[config.mk]
export PLATFORM = ihp-sg13g2
export DESIGN_NAME = io_read_hub
export DESIGN_NICKNAME = d
export VERILOG_FILES = /design/src/rtl/io_read_pkg.sv /design/src/rtl/io_chan_filter.sv /design/src/rtl/io_read_hub.sv
export SDC_FILE = /design/constraint.sdc
export NUM_CORES = 1
export LEC_CHECK = 0
export BUFFER_PORTS_ARGS = -buffer_cell sg13g2_buf_2
export CORE_MARGIN = 20
export CORE_UTILIZATION = 50
export CTS_CLUSTER_SIZE = 7
export DETAILED_ROUTE_END_ITERATION = 10
export HOLD_SLACK_MARGIN = 0.05
export PLACE_DENSITY = 0.72
export SLEW_MARGIN = 20
export SYNTH_ARGS = -nofsm -noshare
export SYNTH_HDL_FRONTEND = slang
export SYNTH_SLANG_ARGS = --single-unit
export TNS_END_PERCENT = 5
[constraint.sdc]
create_clock -name clock -period 2.88 [get_ports clock]
set_input_delay 0.576 -clock clock [delete_from_list [all_inputs] [get_ports clock]]
set_output_delay 0.576 -clock clock [all_outputs]
set_load 0.005 [all_outputs]
[src/rtl/io_read_pkg.sv]
// Shared definitions for the I/O read hub: default sizes, channel index
// names and the select-vector classifier used by the read decode.
package io_read_pkg;

  localparam int DEF_DATA_W = 16;
  localparam int DEF_NUM_CH = 4;
  localparam int MAX_CH     = 8;

  // Board channel assignment
  localparam int CH_SWITCH = 0;
  localparam int CH_KEYPAD = 1;
  localparam int CH_BUTTON = 2;
  localparam int CH_SPARE  = 3;

  typedef enum logic [1:0] {
    SEL_ZERO   = 2'd0,
    SEL_ONEHOT = 2'd1,
    SEL_MULTI  = 2'd2
  } sel_class_e;

  // Classify a (zero-extended) channel select as none, exactly one, or several bits set
  function automatic sel_class_e is_onehot(input logic [MAX_CH-1:0] vec);
    logic [3:0] ones;
    ones = 4'd0;
    for (int i = 0; i < MAX_CH; i++) begin
      ones = ones + {3'd0, vec[i]};
    end
    if (ones == 4'd0) begin
      return SEL_ZERO;
    end else if (ones == 4'd1) begin
      return SEL_ONEHOT;
    end else begin
      return SEL_MULTI;
    end
  endfunction

endpackage

[src/rtl/io_chan_filter.sv]
// One input channel of the I/O read hub: two-flop synchroniser feeding a
// stable-value register, with an optional debounce counter in between.
// Build option: IOREAD_DEBOUNCE_EN enables the debounce counter; without
// it the stable value simply follows the synchronised input.
module io_chan_filter
  import io_read_pkg::*;
#(
  parameter int DATA_W    = DEF_DATA_W
`ifdef IOREAD_DEBOUNCE_EN
  ,
  parameter int DEB_LIMIT = 1000000,
  parameter int DEB_CNT_W = 20
`endif
) (
  input  logic              clock,
  input  logic              reset_n,
  input  logic [DATA_W-1:0] raw,
  output logic [DATA_W-1:0] stable,
  output logic              change
);

  logic [DATA_W-1:0] sync1;
  logic [DATA_W-1:0] sync2;
  logic [DATA_W-1:0] stable_d;

  // Two-flop synchroniser on every bit of the asynchronous device input
  always_ff @(posedge clock or negedge reset_n) begin
    if (!reset_n) begin
      sync1 <= '0;
      sync2 <= '0;
    end else begin
      sync1 <= raw;
      sync2 <= sync1;
    end
  end

`ifdef IOREAD_DEBOUNCE_EN
  logic [DEB_CNT_W-1:0] cnt;
  logic                 differs;
  logic                 cnt_hit;

  assign differs = (sync2 != stable);
  assign cnt_hit = (cnt == DEB_CNT_W'(DEB_LIMIT - 1));

  // Accept the synchronised value only once it has differed for DEB_LIMIT clocks in a row
  always_comb begin
    stable_d = stable;
    if (differs && cnt_hit) begin
      stable_d = sync2;
    end
  end

  // Count consecutive clocks of disagreement; any agreement restarts the window
  always_ff @(posedge clock or negedge reset_n) begin
    if (!reset_n) begin
      cnt <= '0;
    end else if (!differs || cnt_hit) begin
      cnt <= '0;
    end else begin
      cnt <= cnt + DEB_CNT_W'(1);
    end
  end
`else
  // Without debounce the stable value tracks the synchroniser directly
  always_comb begin
    stable_d = sync2;
  end
`endif

  // Stable-value register presented to the read mux
  always_ff @(posedge clock or negedge reset_n) begin
    if (!reset_n) begin
      stable <= '0;
    end else begin
      stable <= stable_d;
    end
  end

  // High in the cycle before stable updates, so the event flag sets on the same edge
  assign change = (stable_d != stable);

endmodule

[src/rtl/io_read_hub.sv]
// Multi-channel I/O read hub: per-channel filtered inputs, sticky change
// flags, one-hot select decode and a registered read-data port.
// Build option: IOREAD_DEBOUNCE_EN enables per-channel debounce counters.
module io_read_hub
  import io_read_pkg::*;
#(
  parameter int DATA_W    = DEF_DATA_W,
  parameter int NUM_CH    = DEF_NUM_CH,
  parameter int DEB_LIMIT = 1000000,
  parameter int DEB_CNT_W = 20
) (
  input  logic                     clock,
  input  logic                     reset_n,
  input  logic                     ior,
  input  logic [NUM_CH-1:0]        ch_sel,
  input  logic [NUM_CH*DATA_W-1:0] ch_data,
  output logic [DATA_W-1:0]        ioread_data,
  output logic                     rdata_valid,
  output logic [NUM_CH-1:0]        ch_event,
  output logic                     sel_err
);

  logic [DATA_W-1:0] stable_arr [NUM_CH];
  logic [NUM_CH-1:0] change_vec;
  sel_class_e        sel_class;
  logic              read_ok;
  logic [NUM_CH-1:0] clr_mask;
  logic [DATA_W-1:0] read_word;

  for (genvar k = 0; k < NUM_CH; k++) begin : g_ch
    io_chan_filter #(
      .DATA_W    (DATA_W)
`ifdef IOREAD_DEBOUNCE_EN
      ,
      .DEB_LIMIT (DEB_LIMIT),
      .DEB_CNT_W (DEB_CNT_W)
`endif
    ) u_filter (
      .clock   (clock),
      .reset_n (reset_n),
      .raw     (ch_data[k*DATA_W +: DATA_W]),
      .stable  (stable_arr[k]),
      .change  (change_vec[k])
    );
  end

  assign sel_class = is_onehot(MAX_CH'(ch_sel));
  assign read_ok   = ior && (sel_class == SEL_ONEHOT);
  assign clr_mask  = read_ok ? ch_sel : '0;

  // AND-OR mux of the stable values; valid because only a one-hot select is ever used
  always_comb begin
    read_word = '0;
    for (int k = 0; k < NUM_CH; k++) begin
      read_word = read_word | (stable_arr[k] & {DATA_W{ch_sel[k]}});
    end
  end

  // Registered read port, strobe pulses and sticky change flags (a new change beats a clear)
  always_ff @(posedge clock or negedge reset_n) begin
    if (!reset_n) begin
      ioread_data <= '0;
      rdata_valid <= 1'b0;
      sel_err     <= 1'b0;
      ch_event    <= '0;
    end else begin
      rdata_valid <= read_ok;
      sel_err     <= ior && (sel_class == SEL_MULTI);
      if (read_ok) begin
        ioread_data <= read_word;
      end
      ch_event <= (ch_event & ~clr_mask) | change_vec;
    end
  end

endmodule

==> flow_summary.yaml, run 1 <==
power_and_ir_drop:
  irDropWorstVdd_mv: 3.79
  switchingPower_mw: 1.03
  p_seq_frac: 0.586
  switching_share: 0.145
  internal-power_mw: 6.11
  p_comb_frac: 0.035
  power_density_mw_per_mm2: 461
  leakage_nw: 711
  p_clk_frac: 0.379
global_route:
  grt_usage: 0.0663
  antenna_found_initial: 0
  grt_pass1_vias: 4102
  grt_pass1_wl_um: 29800
  overflow: 0
  grt_max_degree: 9
setup_path:
  endpoint_kind: "register"
  path_class: "in -> reg"
  worst-path-max-fanout: 8
  rr_worst_depth: 4
  cpMostUsedCell: "buf_1"
  r2r_slack_ps: 1740
  worst_ep_required_time_ps: 3040
  cp_slowest_stage_delay_ps: 390
  crit_slowest_cell: "a221oi_1"
  arrival_ps: 2000
  path_cells: "buf_2 > buf_1 > xor2_1 > nand2b_1 > a221oi_1 > buf_1 > mux2_1"
  crit_path_start: "ch_sel[0]"
  rr_endpoint: "ch_event[3]"
  r2r-start: "g_ch[3].u_filter.stable[15]"
  worstSetupStartpointType: "input port"
detailed_routing:
  dr_wl_metal4_um: 225
  avgViaCountPerCell: 6.33
  detail-route-antenna-nets: 0
  metal3_length_um: 8390
  wl_um: 19600
  dr_total_vias: 3603
  drt-metal2-wl_um: 11000
  first_pass_iters: 4
  post_drt_wl_per_cell_um: 34.4
  drt_iter0_drc: 126
  drc: 0
clock_network:
  cts.sinks: 214
  clk_transition_reported_paths_ps: 20
  cts-resized-gates: 0
  postCtsHoldBufs: 0
  tritoncts: "done"
  cts_made_buffers: 40
  clock_path_buffers: 3
  clock_latency_ps: 280
  cts_setup_buffers: 0
  cts_root_buf: "buf_8"
  htreeDepth: 3
floorplanning:
  taps: 0
  initial_core_util: 0.516
  die_w_um: 200
  rows: 41
  fp.dieArea_mm2: 0.0398
  num_io_pins: 93
  die_h_um: 200
  coreArea_mm2: 0.0247
hold_path:
  hp-class: "reg -> reg"
  hold_depth: 0
  hold_path_end: "g_ch[2].u_filter.stable_d[2]"
  min_from: "g_ch[2].u_filter.sync1[2]"
final_layout:
  seq_area_mm2: 0.0105
  finish.net_count: 640
  area_growth_pct: 21.7
  layout-drive-gt1-share: 0.239
  stdcell_area_mm2: 0.0155
  multi_input_area_mm2: 0.00212
  antenna_cells: 0
  fill_cells: 1084
synthesis:
  ys.flop_type: "dfrbpq_1"
  yosysMostFrequentCell: "dfrbpq_1"
  synthDistinctLibCells: 24
  synth_seq_cells: 214
  yosysSeqAreaShare: 0.824
  synth_top_area_share: 0.824
  synth_largest_area_cell: "dfrbpq_1"
  yosys-top-cells-area: "dfrbpq_1 82%, xor2_1 6.0%, a22oi_1 2.7%, mux2_1 2.3%, xnor2_1 1.4%"
  synthCells: 395
  synthTopCellsByCount: "214 x dfrbpq_1, 53 x xor2_1, 32 x a22oi_1, 16 x mux2_1, 16 x nand2_1"
  syn_area_mm2: 0.0127
  syn_avg_cell_area_um2: 32.2
  yosys_warnings: 1
  syn-num-nets: 466
sta:
  tns_ps: 0
  skew_ps: 5.87
  min_period_over_period: 0.639
  worst_pin_slew_ps: 457
  period_needed_ps: 1840
  slew_violations: 0
  slew_headroom: 0.818
  max_freq_mhz: 543
  drv_fanout: 0
  hold_violations: 0
  rsz0062_at_grt: "no"
  setup_viol: 0
placed_design:
  dpl-instance-area_mm2: 0.0138
  portBuffers: 92
  dp_hpwl_um: 14600
  gp_congestion: 0.505
flow_run:
  drv_cap: 0
run_status:
  status: "complete, no violations"
==> state kept, by name, summed over array words and instances, names as in the netlist <==
register	flops
g_ch.u_filter.stable	64
g_ch.u_filter.stable_d	64
g_ch.u_filter.sync1	64
ioread_data	16
ch_event	4
rdata_valid	1
sel_err	1
==> how the worst max path moves through the flow <==
| stage | endpoint | slack, ps | depth (start not counted) |
|---|---|---|---|
| finish | ioread_data[9] | 1040 | 7 |
| global route | ioread_data[10] | 960 | 7 |
| CTS | ioread_data[13] | 1030 | 7 |
| detailed placement | ioread_data[13] | 750 | 7 |
| global placement | ioread_data[13] | 830 | 7 |
| floorplan | ioread_data[10] | 1490 | 6 |
==> kinds of logic (layout without fill, tap and decap cells) <==
kind of cell / Yosys count / after routing / share of synthesized area
DFF: 214 / 214 / 0.824
and+or+nand+nor: 48 / 48 / 0.0352
muxes: 16 / 16 / 0.0228
xor gates and xnor gates: 65 / 65 / 0.0741
AOI/OAI and AO/OA: 40 / 40 / 0.0340
buffers and inverters: 12 / 186 / 0.0104
==> final cells by class <==
cell class,count,area share
clock buffer,42,0.109
inverter,2,0.000703
multi-input combinational,169,0.137
sequential,214,0.677
timing repair buffer,142,0.0773
==> power by group through the flow <==
stage                     registers [mW]  logic [mW]  clock network [mW]
final                               4.19       0.249                2.71
after global routing                4.20       0.273                2.84
after CTS                           4.19       0.252                2.74
after detailed placement            4.21       0.250                   0
after global placement              4.21       0.243                   0
after floorplan                     4.19       0.107                   0
==> stage by stage <==
| step | total power [mW] | utilization | cells | setup WS (ps) | hold WS [ps] |
|---|---|---|---|---|---|
| 3_3_place_gp | 4.45 | 0.559 | 527 | 828 | 185 |
| 2_1_floorplan | 4.29 | - | 395 | 1490 | 184 |
| 5_1_grt | 7.31 | 0.627 | 569 | 961 | 191 |
| 6_report | 7.14 | 0.627 | 569 | 1040 | 189 |
| 4_1_cts | 7.18 | 0.627 | 569 | 1030 | 187 |
| 3_5_place_dp | 4.46 | 0.559 | 527 | 750 | 184 |
==> layer usage <==
metal   up-vias  global-route usage  part of all wire
Metal5        -                   0                 0
Metal3       31               0.102              0.43
Metal1     1887                   -                 -
Metal2     1685               0.171              0.56
Metal4        0            0.000898             0.011
==> critical path, delay by kind of cell <==
family / cells / cell delay [ps]
xor+xnor: 1 / 140
buf+inv: 3 / 610
simple gates: 1 / 70
mux: 1 / 210
compound gates: 1 / 390
==> cell usage in the layout (no fill, tap or decap) <==
master and count:
nand4_1 7, nor2_1 3, a22oi_1 32, dfrbpq_1 214, nor4_1 13, inv_1 2
xor2_1 53, a221oi_1 1, xnor2_1 12, nand2b_1 1, nor2b_1 1, nand3_1 4
a21oi_1 3, and3_1 1, buf_16 32, buf_2 92, buf_8 10, o21ai_1 2
a21o_1 2, buf_1 50, nand2_1 16, nor2_2 1, mux2_1 16, nand2b_2 1
Note: power is estimated with default switching activity, not from simulation.
==> inputs of run 2 (changes only) <==
==> constraint.sdc (replaced) <==
create_clock -name clock -period 1.9 [get_ports clock]
set_input_delay 0.38 -clock clock [delete_from_list [all_inputs] [get_ports clock]]
set_output_delay 0.38 -clock clock [all_outputs]
set_load 0.005 [all_outputs]
==> run 2 against run 1 <==
  * Critical path type unchanged
  * Setup slack got worse by 420 ps
  * Wire length hardly changed
  * Via count fell by 0.14%
  * Combinational power rose by 54%
  * Clock-buffer cell count did not move
  * Register-to-register slack worse by 880 ps
  * Sequential power is 51% higher
==> flow_summary.yaml, run 2 (synthesized netlist as in run 1, its figures left out) <==
clock_network:
  clock_latency_ps: 280
  postCtsHoldBufs: 0
  htreeDepth: 3
  cts_made_buffers: 40
  clock_path_buffers: 3
  cts-resized-gates: 0
  cts.sinks: 214
  cts_setup_buffers: 0
  tritoncts: "done"
  clk_transition_reported_paths_ps: 20
  cts_root_buf: "buf_8"
placed_design:
  portBuffers: 92
  gp_congestion: 0.503
  dp_hpwl_um: 14800
  post-place-ws_ps: 345
global_route:
  grt_pass1_wl_um: 29700
  grt_pass1_vias: 4011
  antenna_found_initial: 0
  grt_max_degree: 9
  grt_usage: 0.0666
  overflow: 0
floorplanning:
  rows: 41
  coreArea_mm2: 0.0247
  fp.dieArea_mm2: 0.0398
  num_io_pins: 93
  initial_core_util: 0.516
  die_h_um: 200
  die_w_um: 200
  taps: 0
final_layout:
  finish.net_count: 644
  final_common_cell: "dfrbpq_1"
  final_cell_mix: "214 x dfrbpq_1, 94 x buf_2, 53 x xor2_1, 50 x buf_1"
  antenna_cells: 0
  layout-drive-gt1-share: 0.244
  area_growth_pct: 22.1
sta:
  rsz0062_at_grt: "no"
  period_needed_ps: 1280
  slew_violations: 0
  max_freq_mhz: 779
  drv_fanout: 0
  slew_headroom: 0.874
  skew_ps: 8.54
  setup_slack_ps: 616
  setup_viol: 0
  min_period_over_period: 0.676
  hold_violations: 0
  tns_ps: 0
  worst_pin_slew_ps: 316
setup_path:
  path_cells: "buf_2 > buf_1 > nand2b_2 > a221oi_1 > buf_1 > mux2_1"
  endpoint_kind: "register"
  cp.buffers_inverters: 3
  cpMostUsedCell: "buf_1"
  worst_ep_required_time_ps: 2070
  cp_slowest_stage_delay_ps: 270
  crit_slowest_cell: "buf_1"
  worstSetupStartpointType: "input port"
  path_class: "in -> reg"
  critical-path-top-delay-family: "buffers and inverters"
  worst-path-max-fanout: 8
  arrival_ps: 1450
  rr_worst_depth: 4
  cp.depth: 6
power_and_ir_drop:
  irDropWorstVdd_mv: 5.83
  power_density_mw_per_mm2: 696
  leakage_nw: 709
detailed_routing:
  wl_um: 19600
  drt_iter0_drc: 154
  post_drt_wl_per_cell_um: 34.2
  drc: 0
  detail-route-antenna-nets: 0
  dr_total_vias: 3598
  first_pass_iters: 4
  avgViaCountPerCell: 6.28
hold_path:
  hold_depth: 1
  hp-class: "in -> reg"
flow_run:
  drv_cap: 0
run_status:
  status: "complete, no violations"
-- run 2: cell count changes in the layout (fill, tap and decap cells not counted) --
cell	before	now
buf_8	10	11
buf_4	0	1
buf_2	92	94
-- run 2: per-layer routing --
layer | GRT usage | wire (um) | share of wire | vias to the layer above
Metal1 | - | - | - | 1914
Metal2 | 0.175 | 11000 | 0.56 | 1633
Metal3 | 0.0998 | 8310 | 0.42 | 51
Metal4 | 0.000449 | 258 | 0.013 | 0
Metal5 | 0 | 0 | 0 | -
-- run 2: final cells by class --
type,instances,area [um^2]
Multi-Input combinational cell,169,2120
Fill cell,1083,9150
Inverter,2,10.9
Clock buffer,42,1690
Sequential cell,214,10500
Timing Repair Buffer,146,1250
-- run 2: path summary, 6_finish.rpt --
check / slack [ps] / from / end
min: 180 / ch_data[57] / g_ch[3].u_filter.sync1[9]
max in group asynchronous: 890 / reset_n / g_ch[2].u_filter.stable_d[14]
max: 620 / ch_sel[3] / ioread_data[5]
min in group asynchronous: 460 / reset_n / g_ch[3].u_filter.stable_d[12]
max reg2reg: 860 / g_ch[3].u_filter.stable[15] / ch_event[3]
min reg2reg: 190 / g_ch[3].u_filter.sync1[12] / g_ch[3].u_filter.stable_d[12]
-- run 2: where the power goes --
group,internal (mW),switching (mW)
clock network,2.82,1.28
registers,6.24,0.0996
logic,0.201,0.184
-- run 2: through the flow --
| stage | utilization | cell area (um^2) | std cells | total power, mW | hold WS, ps |
|---|---|---|---|---|---|
| after detailed placement | 0.561 | 13900 | 531 | 6.77 | 184 |
| after global routing | 0.630 | 15600 | 573 | 11.1 | 156 |
| after CTS | 0.630 | 15600 | 573 | 10.9 | 169 |
| after floorplan | - | 12700 | 395 | 6.51 | 184 |
| final | 0.630 | 15600 | 573 | 10.8 | 184 |
| after global placement | 0.561 | 13900 | 531 | 6.75 | 184 |
==> inputs of run 3 (changes only) <==
==> constraint.sdc (replaced) <==
create_clock -name clock -period 1.3 [get_ports clock]
set_input_delay 0.26 -clock clock [delete_from_list [all_inputs] [get_ports clock]]
set_output_delay 0.26 -clock clock [all_outputs]
set_load 0.005 [all_outputs]
==> run 3 against run 2 <==
  * Combinational power increased by 82%
  * Largest cell class unchanged
  * First-iteration DRC count increased by 15%
  * Via count increased by 7.9%
  * Register-to-register slack got worse by 640 ps
  * Critical path type unchanged
  * Sequential share of layout area decreased by 4.6 points
  * Total power increased by 47%
  * Critical path depth unchanged
  * Global-route usage about the same
  * Non-clock buffer count increased by 66
  * Utilization increased by 4.6 points
  * Die area unchanged
==> flow_summary.yaml, run 3 (synthesized netlist as in run 1, its figures left out) <==
run_status:
  status: "complete, no violations"
detailed_routing:
  detail-route-antenna-nets: 0
  drc: 0
  wl_um: 20000
  post_drt_wl_per_cell_um: 31.3
  drt_iter0_drc: 177
  avgViaCountPerCell: 6.08
  dr_total_vias: 3883
  first_pass_iters: 4
sta:
  min_period_over_period: 0.863
  max_freq_mhz: 891
  worst_pin_slew_ps: 366
  hold_violations: 0
  setup_viol: 0
  slew_violations: 0
  slew_headroom: 0.854
  rsz0062_at_grt: "no"
  period_needed_ps: 1120
  skew_ps: 9.17
  drv_fanout: 0
  setup_slack_ps: 178
global_route:
  overflow: 0
  grt_max_degree: 9
  grt_pass1_wl_um: 29800
  antenna_found_initial: 0
  grt_usage: 0.0668
  grt_pass1_vias: 4104
placed_design:
  dpl-instance-area_mm2: 0.0140
  portBuffers: 92
  gp_congestion: 0.504
  post-place-ws_ps: -82.2
  dp_hpwl_um: 14800
floorplanning:
  taps: 0
  num_io_pins: 93
  rows: 41
  initial_core_util: 0.516
  coreArea_mm2: 0.0247
  die_w_um: 200
  fp.dieArea_mm2: 0.0398
  die_h_um: 200
setup_path:
  worst_ep_required_time_ps: 1460
  arrival_ps: 1280
  path_class: "in -> reg"
  worstSetupStartpointType: "input port"
  endpoint_kind: "register"
  worst-path-max-fanout: 6
final_layout:
  finalCoreUtilization: 0.676
  seq_area_mm2: 0.0105
  layout-drive-gt1-share: 0.252
  fill_cells: 998
  final_common_cell: "dfrbpq_1"
  antenna_cells: 0
  finish.net_count: 710
  multi_input_area_mm2: 0.00212
  area_growth_pct: 31.1
  final_cell_mix: "214 x dfrbpq_1, 110 x buf_2, 61 x dlygate4sd3_1, 53 x xor2_1, 34 x buf_1"
  stdcell_area_mm2: 0.0167
power_and_ir_drop:
  p_comb_frac: 0.044
  switching_share: 0.144
  p_seq_frac: 0.581
  switchingPower_mw: 2.29
  internal-power_mw: 13.7
  p_clk_frac: 0.375
  irDropWorstVdd_mv: 5.16
  leakage_nw: 666
  finalPower_mw: 16.0
  power_density_mw_per_mm2: 956
clock_network:
  cts_root_buf: "buf_8"
  clock_path_buffers: 3
  clk_transition_reported_paths_ps: 20
  clock_latency_ps: 280
  cts_made_buffers: 40
  htreeDepth: 3
  cts.sinks: 214
  tritoncts: "done"
  cts-resized-gates: 0
flow_run:
  drv_cap: 0
hold_path:
  hp-class: "in -> reg"
-- run 3: cell types whose count changed in the layout (fill, tap and decap cells not counted), sizes merged --
cell / previous run / this run
dlygate4sd3: 0 / 61
buf: 188 / 193
-- run 3: path summary, 6_finish.rpt --
kind,from,to,slack [ps],cells past startpoint
hold reg to reg,g_ch[0].u_filter.sync1[12],g_ch[0].u_filter.stable_d[12],190,0
setup / recovery,ch_sel[1],ioread_data[1],180,6
setup reg to reg,g_ch[3].u_filter.stable[0],ch_event[3],220,4
max in group asynchronous,reset_n,g_ch[2].u_filter.sync1[10],590,4
hold / removal,ch_data[31],g_ch[1].u_filter.sync1[15],70,1
min in group asynchronous,reset_n,g_ch[3].u_filter.stable_d[12],230,1
-- run 3: power groups by stage --
stage	Combinational, mW	Sequential (mW)	Clock (mW)
global placement	0.568	9.32	0
global route	0.758	9.30	6.25
CTS	0.602	9.28	6.03
detailed placement	0.589	9.33	0
floorplan	0.237	9.27	0
finish	0.698	9.27	5.98
-- run 3: layer usage --
layer	routed length [um]	up-vias	share of wire	global-route usage
Metal5	9	-	0.00045	0
Metal4	334	2	0.017	0
Metal1	-	2037	-	-
Metal2	11300	1779	0.57	0.173
Metal3	8340	65	0.42	0.102
-- run 3: through the flow --
step	TNS [ps]	hold slack [ps]	std cells
after detailed placement	-968	184	536
after global routing	0	47.9	639
after global placement	0	185	536
final	0	73.3	639
after CTS	0	50.5	582
after floorplan	0	184	395
-- run 3: what timing repair did --
action	in CTS	in global routing
hold endpoints to repair	4	57
setup buffers	0	0
hold buffers	4	57
-- run 3: worst max-delay path, stage by stage --
cell and delay, ps:
buf_2 100, nor2_2 120, a21oi_1 110, a221oi_1 280, buf_1 230, mux2_1 190
-- run 3: final cells by class --
cell class	count	area share
flip-flops and latches	214	0.628
repair buffers	212	0.143
multi-input cells	169	0.127
clock buffers	42	0.101
inverters	2	0.000652
